File: config.mk
export PLATFORM = ihp-sg13g2
export DESIGN_NAME = gen_lane_pipeline
export DESIGN_NICKNAME = d
export VERILOG_FILES = /design/src/rtl/gen_lane_pipeline.sv
export SDC_FILE = /design/constraint.sdc
export NUM_CORES = 1
export LEC_CHECK = 0
export BUFFER_PORTS_ARGS = -buffer_cell sg13g2_buf_2
export CORE_ASPECT_RATIO = 1.2
export CORE_MARGIN = 18
export CORE_UTILIZATION = 53
export CTS_CLUSTER_SIZE = 8
export DETAILED_ROUTE_END_ITERATION = 8
export PLACE_DENSITY = 0.87
export SETUP_SLACK_MARGIN = 0.4
export SLEW_MARGIN = 20
export SYNTH_ARGS = -nofsm -noshare
export SYNTH_HDL_FRONTEND = slang
export SYNTH_SLANG_ARGS = --single-unit
File: constraint.sdc
create_clock -name clk -period 1.5 [get_ports clk]
set_input_delay 0.15 -clock clk [delete_from_list [all_inputs] [get_ports clk]]
set_output_delay 0.15 -clock clk [all_outputs]
set_load 0.005 [all_outputs]
File: src/rtl/gen_lane_pipeline.sv
// gen_lane_pipeline: elastic STAGES-deep register pipeline with a MODE-selected entry transform.
// Define GEN_LANE_PIPELINE_PARITY_EN to carry a per-beat parity bit out on out_parity.
module gen_lane_pipeline #(
  parameter int WIDTH  = 8,
  parameter int STAGES = 3,
  parameter int MODE   = 0,
  parameter int CNT_W  = 16
) (
  input  logic                        clk,
  input  logic                        rst,
  input  logic                        flush,
  input  logic                        in_valid,
  input  logic [WIDTH-1:0]            in_data,
  output logic                        in_ready,
  output logic                        out_valid,
  output logic [WIDTH-1:0]            out_data,
  input  logic                        out_ready,
  output logic [$clog2(STAGES+1)-1:0] occupancy,
  output logic [CNT_W-1:0]            beat_count
`ifdef GEN_LANE_PIPELINE_PARITY_EN
  ,
  output logic                        out_parity
`endif
);

  localparam int OCC_W = $clog2(STAGES+1);

  logic [WIDTH-1:0]  t_data;
  logic [STAGES-1:0] s_valid;
  logic [WIDTH-1:0]  s_data [STAGES];
  logic [STAGES:0]   rdy;

  generate
    if (MODE == 0) begin : g_pass
      assign t_data = in_data;
    end else if (MODE == 1) begin : g_inv
      for (genvar i = 0; i < WIDTH; i++) begin : g_bit
        assign t_data[i] = ~in_data[i];
      end
    end else if (MODE == 2) begin : g_rol
      assign t_data = {in_data[WIDTH-2:0], in_data[WIDTH-1]};
    end else begin : g_zero
      assign t_data = '0;
    end
  endgenerate

  // A stage can take new data if it is empty or everything downstream of it will move.
  always_comb begin
    rdy = '0;
    rdy[STAGES] = out_ready;
    for (int k = STAGES - 1; k >= 0; k--) begin
      rdy[k] = !s_valid[k] || rdy[k+1];
    end
  end

  assign in_ready  = rdy[0] && !flush;
  assign out_valid = s_valid[STAGES-1] && !flush;
  assign out_data  = s_data[STAGES-1];

`ifdef GEN_LANE_PIPELINE_PARITY_EN
  logic [STAGES-1:0] s_par;
  assign out_parity = s_par[STAGES-1];
`endif

  generate
    for (genvar k = 0; k < STAGES; k++) begin : g_stage
      logic             nxt_valid;
      logic [WIDTH-1:0] nxt_data;
      logic             v_q;
      logic [WIDTH-1:0] d_q;

      if (k == 0) begin : g_head
        assign nxt_valid = in_valid && !flush;
        assign nxt_data  = t_data;
      end else begin : g_body
        assign nxt_valid = s_valid[k-1];
        assign nxt_data  = s_data[k-1];
      end

      // Flush drops valids only; data is left in place.
      always_ff @(posedge clk or posedge rst) begin
        if (rst) begin
          v_q <= 1'b0;
          d_q <= '0;
        end else if (flush) begin
          v_q <= 1'b0;
        end else if (rdy[k]) begin
          v_q <= nxt_valid;
          if (nxt_valid) d_q <= nxt_data;
        end
      end

      assign s_valid[k] = v_q;
      assign s_data[k]  = d_q;

`ifdef GEN_LANE_PIPELINE_PARITY_EN
      logic nxt_par;
      logic p_q;

      if (k == 0) begin : g_par_head
        assign nxt_par = ^t_data;
      end else begin : g_par_body
        assign nxt_par = s_par[k-1];
      end

      always_ff @(posedge clk or posedge rst) begin
        if (rst) begin
          p_q <= 1'b0;
        end else if (!flush && rdy[k] && nxt_valid) begin
          p_q <= nxt_par;
        end
      end

      assign s_par[k] = p_q;
`endif
    end
  endgenerate

  always_comb begin
    occupancy = '0;
    for (int k = 0; k < STAGES; k++) begin
      occupancy = occupancy + OCC_W'(s_valid[k]);
    end
  end

  always_ff @(posedge clk or posedge rst) begin
    if (rst) begin
      beat_count <= '0;
    end else if (out_valid && out_ready) begin
      beat_count <= beat_count + 1'b1;
    end
  end

endmodule

==> flow_metrics.py, run 1 <==
metrics = {
    "detailed_routing": {
        "dr_total_vias": 1148,
        "wl_metal3_um": 1850,
        "post-route-drc-count": 0,
        "wl_metal2_um": 3130,
        "top_layer": "Metal5",
        "antenna_left": 0,
        "first_iter_violations": 29,
        "vias_per_cell": 5.66,
        "route.metal4.wl_um": 108,
        "drt_pre_antenna_iters": 4,
        "wire_per_inst_um": 25.1,
        "finalWirelength_um": 5100,
    },
    "timing": {
        "fin_crit_ns": 1.08,
        "tightest_slew_ns": 0.349,
        "drv_slew": 0,
        "finalHoldViolations": 0,
        "drv_fanout": 0,
        "max_freq_ghz": 0.926,
        "fin_setup_tns_ns": 0,
        "fin_crit_sh_pct": 72.0,
        "setup_violations": 0,
        "fin_skew_ns": 0.00600,
        "rsz0062_at_grt": "yes",
        "fin_ws_ns": 0.420,
        "slew_headroom_pct": 86.1,
    },
    "clock_tree": {
        "cts.clk_slew.worst_paths_ns": 0.05,
        "clock_sinks": 43,
        "tritoncts": "built",
        "root_buffer": "buf_4",
        "cts_hold_buffers": 0,
        "cts_made_buffers": 9,
        "clkLatencyLatePin_ns": 0.22,
        "htree_levels": 3,
        "clock_path_buffers": 2,
    },
    "logic_synthesis": {
        "synth_cell_types": 20,
        "syn_inst": 127,
        "synthTopCellsByArea": "dfrbpq_1 66%, mux2_1 14%, xnor2_1 5.9%, xor2_1 2.3%, nand2_1 1.8%",
        "synth.net_count": 140,
        "synthFlopType": "dfrbpq_1",
        "syn_area_um2": 3190,
        "yosys.area.top_type": "dfrbpq_1",
        "synth_top_area_share_pct": 66.0,
        "yosysMostFrequentCell": "dfrbpq_1",
        "synth_commonest_cells": "43 x dfrbpq_1, 24 x mux2_1, 13 x xnor2_1, 8 x nand2_1, 5 x xor2_1",
        "synth.avg_cell_area_um2": 25.1,
        "synth_seq_cells": 43,
        "seq_area_frac_synth_pct": 66.0,
        "ys.warnings.count": 1,
    },
    "floorplan": {
        "die_height_um": 121,
        "initial_core_util_pct": 54.4,
        "fp.dieW_um": 107,
        "io_pins": 41,
        "fp.dieArea_um2": 12900,
        "taps": 0,
        "coreArea_um2": 5870,
        "rows": 22,
    },
    "grt": {
        "grt_pass1_vias": 1176,
        "grt_max_degree": 9,
        "antenna_found_initial": 0,
        "groute.usage.overall_pct": 5.77,
        "grt_first_pass_wirelength_um": 7800,
        "grt_overflow": 0,
    },
    "cells_and_area": {
        "diodes": 0,
        "final_cells": 203,
        "syn_to_final_growth_pct": 22.8,
        "drive_gt1_share_pct": 30.0,
        "nNetsFinal": 213,
    },
    "critical_path": {
        "slowest_delay_ns": 0.20,
        "cp_cell_sequence": "nand3b_1, nor4_2, buf_8, buf_1, nand3_1, xnor2_1",
        "cp-start-kind": "flip-flop",
        "arrival_ns": 1.18,
        "crit_required_ns": 1.60,
        "rr_worst_depth": 6,
        "slowest_stage": "dfrbpq_2",
        "timing.rr.start": "g_stage[2].v_q",
        "reg2reg_slack_ns": 0.42,
        "crit_path_end_kind": "flip-flop",
        "r2r-end": "beat_count[12]",
        "crit_fanout": 7,
        "worstSetupPathType": "reg2reg",
    },
    "power_and_ir_drop": {
        "powerDensity_nw_per_um2": 678,
        "vdd_ir_drop_max_v": 0.00357,
        "cellLeakagePower_nw": 151,
    },
    "hold_path": {
        "whs_path_depth": 2,
        "hp-start": "flush",
        "hold_end": "g_stage[2].v_q",
        "holdCritPathClass": "in2reg",
    },
    "placed_design": {
        "place.gp.congestion": 0.521,
        "dp_cells": 172,
        "post-place-ws_ns": 0.241,
        "hpwl_um": 3750,
        "portBuffers": 40,
    },
    "run": {
        "drv_cap": 0,
    },
    "status": {
        "status": "complete, no violations",
    },
}
-- per-stage QoR --
step                      utilization, %  hold WS (ns)  total power, W  area (µm²)
final                               66.8        0.0984         0.00266        3920
after CTS                           65.8        0.0847         0.00267        3860
after detailed placement            61.2         0.278         0.00220        3590
after floorplan                        -         0.203         0.00204        3190
after global routing                66.8        0.0808         0.00276        3920
after global placement              61.2         0.271         0.00218        3590
-- how the worst max path moves through the flow --
| stage | from | endpoint | slack, ns |
|---|---|---|---|
| global placement | flush | beat_count[8] | 0.33 |
| CTS | beat_count[1] | beat_count[15] | 0.39 |
| finish | g_stage[2].v_q | beat_count[12] | 0.42 |
| global route | g_stage[2].v_q | beat_count[0] | 0.36 |
| detailed placement | flush | beat_count[15] | 0.24 |
| floorplan | beat_count[1] | beat_count[15] | 0.40 |
-- power breakdown --
part | switching, W | internal, W
combinational | 0.0000975 | 0.000177
sequential | 0.0000806 | 0.00182
clock | 0.000247 | 0.000230
total | 0.000426 | 0.00223
-- placed cells by master, fill, tap and decap left out, types with 5 or more instances in the layout --
cell type,synthesis,routed
xor2_1,5,5
buf_4,0,10
buf_1,2,19
buf_2,0,43
dfrbpq_1,43,40
nand2_1,8,7
inv_1,3,7
mux2_1,24,24
xnor2_1,13,13
-- metal layers --
layer | up-vias | GRT usage [%]
Metal4 | 2 | 0
Metal5 | - | 0
Metal3 | 20 | 7.24
Metal2 | 508 | 17.0
Metal1 | 618 | -
-- worst max-delay path: cells and delay by family (launching register included) --
family | cells | cell delay (ns)
flip-flops | 1 | 0.20
AND/OR/NAND/NOR | 3 | 0.46
buffers and inverters | 2 | 0.19
XOR/XNOR | 1 | 0.10
-- state kept, by name, summed over array words and instances, names as in the netlist --
| signal | cells |
|---|---|
| out_data | 8 |
| g_stage.d_q | 16 |
| beat_count | 16 |
| g_stage.v_q | 3 |
-- kinds of logic (layout without fill, tap and decap cells) --
group           Yosys count  count (layout)  share of synthesized area, %
flops                    43              43                          66.0
simple gates             33              33                          10.1
mux                      24              24                          13.6
xor+xnor                 18              18                          8.19
buf+inv                   5              81                         0.966
compound gates            4               4                          1.14
-- layout make-up --
cell class / count / area, µm²
Multi-Input combinational cell: 79 / 1070
Sequential cell: 43 / 2110
Clock buffer: 9 / 131
Clock inverter: 5 / 27.2
Fill cell: 259 / 1950
Inverter: 3 / 18.1
Timing Repair Buffer: 64 / 566
-- repair_timing --
item	CTS	global route
setup buffers	12	5
pin swaps	2	3
hold endpoints to repair	0	0
setup endpoints to repair	18	18
gates resized for setup	1	6
Power figures use the tool's default switching activity.
==> run 2, diff against run 1 <==
==> constraint.sdc (replaced) <==
create_clock -name clk -period 1.1 [get_ports clk]
set_input_delay 0.11 -clock clk [delete_from_list [all_inputs] [get_ports clk]]
set_output_delay 0.11 -clock clk [all_outputs]
set_load 0.005 [all_outputs]
==> flow_metrics.py, run 2 (synthesis gave the netlist of run 1 again) <==
metrics = {
    "cells_and_area": {
        "nNetsFinal": 227,
        "drive_gt1_share_pct": 44.3,
        "mostFrequentLayoutCells": "47 x buf_2, 33 x dfrbpq_1, 24 x mux2_1",
        "postLayoutCellArea_um2": 4330,
        "post-route-util_pct": 73.8,
        "layout_commonest_cell": "buf_2",
        "diodes": 0,
        "syn_to_final_growth_pct": 35.8,
    },
    "floorplan": {
        "initial_core_util_pct": 54.4,
        "taps": 0,
        "die_height_um": 121,
        "io_pins": 41,
        "rows": 22,
        "fp.dieW_um": 107,
        "coreArea_um2": 5870,
        "fp.dieArea_um2": 12900,
    },
    "detailed_routing": {
        "finalWirelength_um": 6250,
        "dr_total_vias": 1259,
        "antenna_left": 0,
        "drt_pre_antenna_iters": 4,
        "vias_per_cell": 5.75,
        "post-route-drc-count": 0,
        "wire_per_inst_um": 28.5,
        "first_iter_violations": 93,
    },
    "timing": {
        "fin_ws_ns": -0.00899,
        "tightest_slew_ns": 0.224,
        "setup_violations": 1,
        "fin_crit_ns": 1.11,
        "fin_skew_ns": 0.00687,
        "fin_setup_tns_ns": -0.00899,
        "rsz0062_at_grt": "yes",
        "timing.hold.ws_ns": 0.0581,
        "fin_crit_sh_pct": 101,
        "finalHoldViolations": 0,
        "drv_fanout": 0,
        "slew_headroom_pct": 91.1,
        "max_freq_ghz": 0.902,
        "drv_slew": 0,
    },
    "critical_path": {
        "arrival_ns": 1.21,
        "r2r-end": "beat_count[10]",
        "crit_fanout": 8,
        "cp_num_buf_inv": 1,
        "cp_num_cells": 5,
        "cp_cell_sequence": "nand4_1, nor4_2, buf_2, nand4_1, xnor2_1",
        "worstSetupPathType": "reg2reg",
        "cpMostUsedCell": "nand4_1",
        "cp-start-kind": "flip-flop",
        "rr_worst_depth": 5,
        "slowest_delay_ns": 0.19,
        "timing.rr.start": "beat_count[2]",
        "crit_path_end_kind": "flip-flop",
        "cp_top_family": "simple AND/OR/NAND/NOR gates",
        "crit_required_ns": 1.20,
        "reg2reg_slack_ns": -0.009,
        "slowest_stage": "dfrbpq_2",
    },
    "placed_design": {
        "hpwl_um": 3850,
        "place.gp.congestion": 0.526,
        "portBuffers": 40,
        "dpl_cell_area_um2": 3660,
    },
    "status": {
        "status": "finished with violations",
        "violations": "setup timing",
    },
    "clock_tree": {
        "cts_hold_buffers": 0,
        "root_buffer": "buf_4",
        "cts.clk_slew.worst_paths_ns": 0.05,
        "clock_sinks": 43,
        "tritoncts": "built",
        "clkLatencyLatePin_ns": 0.23,
        "cts_made_buffers": 9,
        "htree_levels": 3,
        "clock_path_buffers": 2,
    },
    "grt": {
        "groute.usage.overall_pct": 6.31,
        "grt_pass1_vias": 1320,
        "grt_first_pass_wirelength_um": 8680,
        "antenna_found_initial": 0,
        "grt_max_degree": 9,
        "grt_overflow": 0,
    },
    "hold_path": {
        "hp-start": "in_valid",
        "whs_path_depth": 3,
        "hold_end": "g_stage[0].v_q",
        "holdCritPathClass": "in2reg",
    },
    "run": {
        "drv_cap": 0,
    },
    "power_and_ir_drop": {
        "p_total_w": 0.00377,
        "cellLeakagePower_nw": 135,
        "powerDensity_nw_per_um2": 871,
        "vdd_ir_drop_max_v": 0.00570,
    },
}
==> run 2: worst min-delay path: stages <==
cell and delay, ns:
buf_2 0.07, a21oi_2 0.04, nor2_2 0.03
==> run 2: layout make-up <==
class / count / area, µm²
sequential: 43 / 2120
fill: 227 / 1530
multi-input combinational: 79 / 1120
timing repair buffer: 78 / 898
clock buffer: 11 / 145
clock inverter: 5 / 27.2
inverter: 3 / 18.1
==> run 2: report_power, final <==
group	total [W]	internal, W	switching, W
clock	0.000691	0.000335	0.000357
combinational	0.000492	0.000307	0.000185
sequential	0.00259	0.00249	0.000104
total	0.00377	0.00313	0.000645
==> run 2: worst max-delay path by stage <==
stage,start,end,slack [ns]
final,beat_count[2],beat_count[10],-0.009
after global routing,beat_count[4],beat_count[10],-0.1
after CTS,beat_count[1],beat_count[10],0.04
after detailed placement,beat_count[2],beat_count[10],-0.04
after global placement,beat_count[2],beat_count[10],0.05
after floorplan,beat_count[2],beat_count[10],0.03
==> run 2: stage by stage <==
step	setup WS, ns	std cells
floorplan	0.0327	127
global placement	0.0503	175
detailed placement	-0.0389	175
CTS	0.0385	210
global route	-0.0962	219
finish	-0.00899	219
==> run 2: routing by layer <==
metal | vias to the layer above | part of all wire [%] | GRT usage (%) | wire length [µm]
Metal1 | 653 | - | - | -
Metal2 | 584 | 65 | 18.4 | 4060
Metal3 | 22 | 33 | 8.05 | 2090
Metal5 | - | 0 | 0 | 0
Metal4 | 0 | 1.7 | 0 | 106
==> run 2: what timing repair did <==
item                       in CTS  in global routing
setup buffers                  19                  9
setup endpoints to repair      45                 57
pin swaps                       9                 10
gates resized for setup        12                 26
==> run 3, diff against run 2 <==
--- a/config.mk
+++ b/config.mk
@@ -12,6 +12,7 @@
 export CTS_CLUSTER_SIZE = 8
 export DETAILED_ROUTE_END_ITERATION = 8
 export PLACE_DENSITY = 0.87
+export REMOVE_ABC_BUFFERS = 1
 export SETUP_SLACK_MARGIN = 0.4
 export SLEW_MARGIN = 20
 export SYNTH_ARGS = -nofsm -noshare
==> flow_metrics.py, run 3 (synthesis gave the netlist of run 1 again) <==
metrics = {
    "clock_tree": {
        "htree_levels": 3,
        "clock_sinks": 43,
        "root_buffer": "buf_4",
        "clkLatencyLatePin_ns": 0.22,
        "tritoncts": "built",
        "clock_path_buffers": 2,
        "cts_made_buffers": 9,
        "cts.clk_slew.worst_paths_ns": 0.05,
        "cts_hold_buffers": 0,
    },
    "placed_design": {
        "portBuffers": 40,
        "hpwl_um": 3730,
        "dp_cells": 183,
        "place.gp.congestion": 0.506,
        "post-place-ws_ns": 0.0172,
        "dpl_cell_area_um2": 3680,
    },
    "cells_and_area": {
        "drive_gt1_share_pct": 39.6,
        "postLayoutCellArea_um2": 4200,
        "final_cells": 222,
        "nNetsFinal": 232,
        "mostFrequentLayoutCells": "49 x buf_2, 36 x dfrbpq_1, 27 x buf_1",
        "fillers": 242,
        "syn_to_final_growth_pct": 31.7,
        "layout_commonest_cell": "buf_2",
        "diodes": 0,
    },
    "detailed_routing": {
        "vias_per_cell": 5.74,
        "wire_per_inst_um": 26.8,
        "drt_pre_antenna_iters": 4,
        "finalWirelength_um": 5950,
        "antenna_left": 0,
        "dr_total_vias": 1274,
        "first_iter_violations": 47,
        "post-route-drc-count": 0,
    },
    "power_and_ir_drop": {
        "p_switching_w": 0.000621,
        "comb_power_share_pct": 12.1,
        "seqPwrFrac_pct": 69.9,
        "cellLeakagePower_nw": 138,
        "powerDensity_nw_per_um2": 880,
        "intPower_w": 0.00308,
        "clkPwrFrac_pct": 18.0,
        "vdd_ir_drop_max_v": 0.00506,
        "p_sw_share_pct": 16.8,
    },
    "critical_path": {
        "endpoint": "beat_count[6]",
        "arrival_ns": 1.21,
        "crit_fanout": 2,
        "cp-start-kind": "flip-flop",
        "crit_required_ns": 1.21,
        "crit_path_end_kind": "flip-flop",
        "startpoint": "beat_count[2]",
        "cpMostUsedCell": "buf_1",
        "reg2reg_slack_ns": -0.009,
        "cp_cell_sequence": "nand4_1, buf_1, buf_1, buf_1, buf_1, nor3_2, nand2_2, xnor2_1",
        "slowest_delay_ns": 0.19,
        "slowest_stage": "dfrbpq_1",
        "rr_worst_depth": 8,
        "r2r-end": "beat_count[6]",
        "worstSetupPathType": "reg2reg",
        "timing.rr.start": "beat_count[2]",
    },
    "grt": {
        "grt_first_pass_wirelength_um": 8340,
        "antenna_found_initial": 0,
        "grt_max_degree": 9,
        "grt_overflow": 0,
        "grt_pass1_vias": 1321,
        "groute.usage.overall_pct": 5.94,
    },
    "hold_path": {
        "holdCritPathClass": "in2reg",
    },
    "timing": {
        "fin_crit_ns": 1.11,
        "fin_crit_sh_pct": 101,
        "fin_skew_ns": 0.00538,
        "fin_setup_tns_ns": -0.00900,
        "finalHoldViolations": 0,
        "slew_headroom_pct": 90.4,
        "max_freq_ghz": 0.902,
        "setup_violations": 1,
        "rsz0062_at_grt": "yes",
        "tightest_slew_ns": 0.242,
        "fin_ws_ns": -0.00900,
        "drv_fanout": 0,
        "drv_slew": 0,
        "timing.hold.ws_ns": 0.0668,
    },
    "floorplan": {
        "die_height_um": 121,
        "fp.dieArea_um2": 12900,
        "coreArea_um2": 5870,
        "rows": 22,
        "io_pins": 41,
        "taps": 0,
        "fp.dieW_um": 107,
        "initial_core_util_pct": 54.4,
    },
    "status": {
        "status": "finished with violations",
        "violations": "setup timing",
    },
    "run": {
        "drv_cap": 0,
    },
}
## run 3: worst max-delay path: cells and delay by family, from the launching register on
family | cells | cell delay, ns
and+or+nand+nor | 3 | 0.37
DFF | 1 | 0.19
xor gates and xnor gates | 1 | 0.09
buffers and inverters | 4 | 0.35
## run 3: worst min path at each step
stage	from	end	cells past startpoint
finish	in_valid	g_stage[0].v_q	3
global placement	beat_count[15]	beat_count[15]	1
detailed placement	beat_count[15]	beat_count[15]	1
CTS	in_valid	g_stage[0].v_q	3
global route	in_valid	g_stage[0].v_q	3
floorplan	flush	g_stage[1].v_q	1
## run 3: power groups by stage
stage / clock network, W / logic, W / registers, W
floorplan: 0 / 0.000190 / 0.00260
global placement: 0 / 0.000387 / 0.00260
detailed placement: 0 / 0.000396 / 0.00261
CTS: 0.000667 / 0.000429 / 0.00258
global route: 0.000739 / 0.000493 / 0.00261
finish: 0.000665 / 0.000448 / 0.00259
## run 3: cell type report
cell class	count	area, µm²	share of cell area, %
inverters	3	16.3	0.388
repair buffers	83	797	18.9
clock inverters	5	27.2	0.647
clock buffers	9	131	3.11
multi-input cells	79	1110	26.5
flip-flops and latches	43	2120	50.4
## run 3: timing repair
action                     4_1_cts  5_1_grt
setup endpoints to repair       46       52
pin swaps                       11        7
gates resized for setup         17       21
hold endpoints to repair         0        0
setup buffers                   15       10
## run 3: metrics by stage
stage               total power [W]  utilization [%]
floorplan                   0.00279                -
global placement            0.00299             62.7
detailed placement          0.00300             62.7
CTS                         0.00368             69.0
global route                0.00384             71.6
finish                      0.00370             71.6
## run 3: layer usage
metal,up-vias,routed length [µm],track usage [%]
Metal2,590,3570,16.3
Metal3,28,2170,8.37
Metal1,656,-,-
Metal4,0,206,0
Metal5,-,0,0
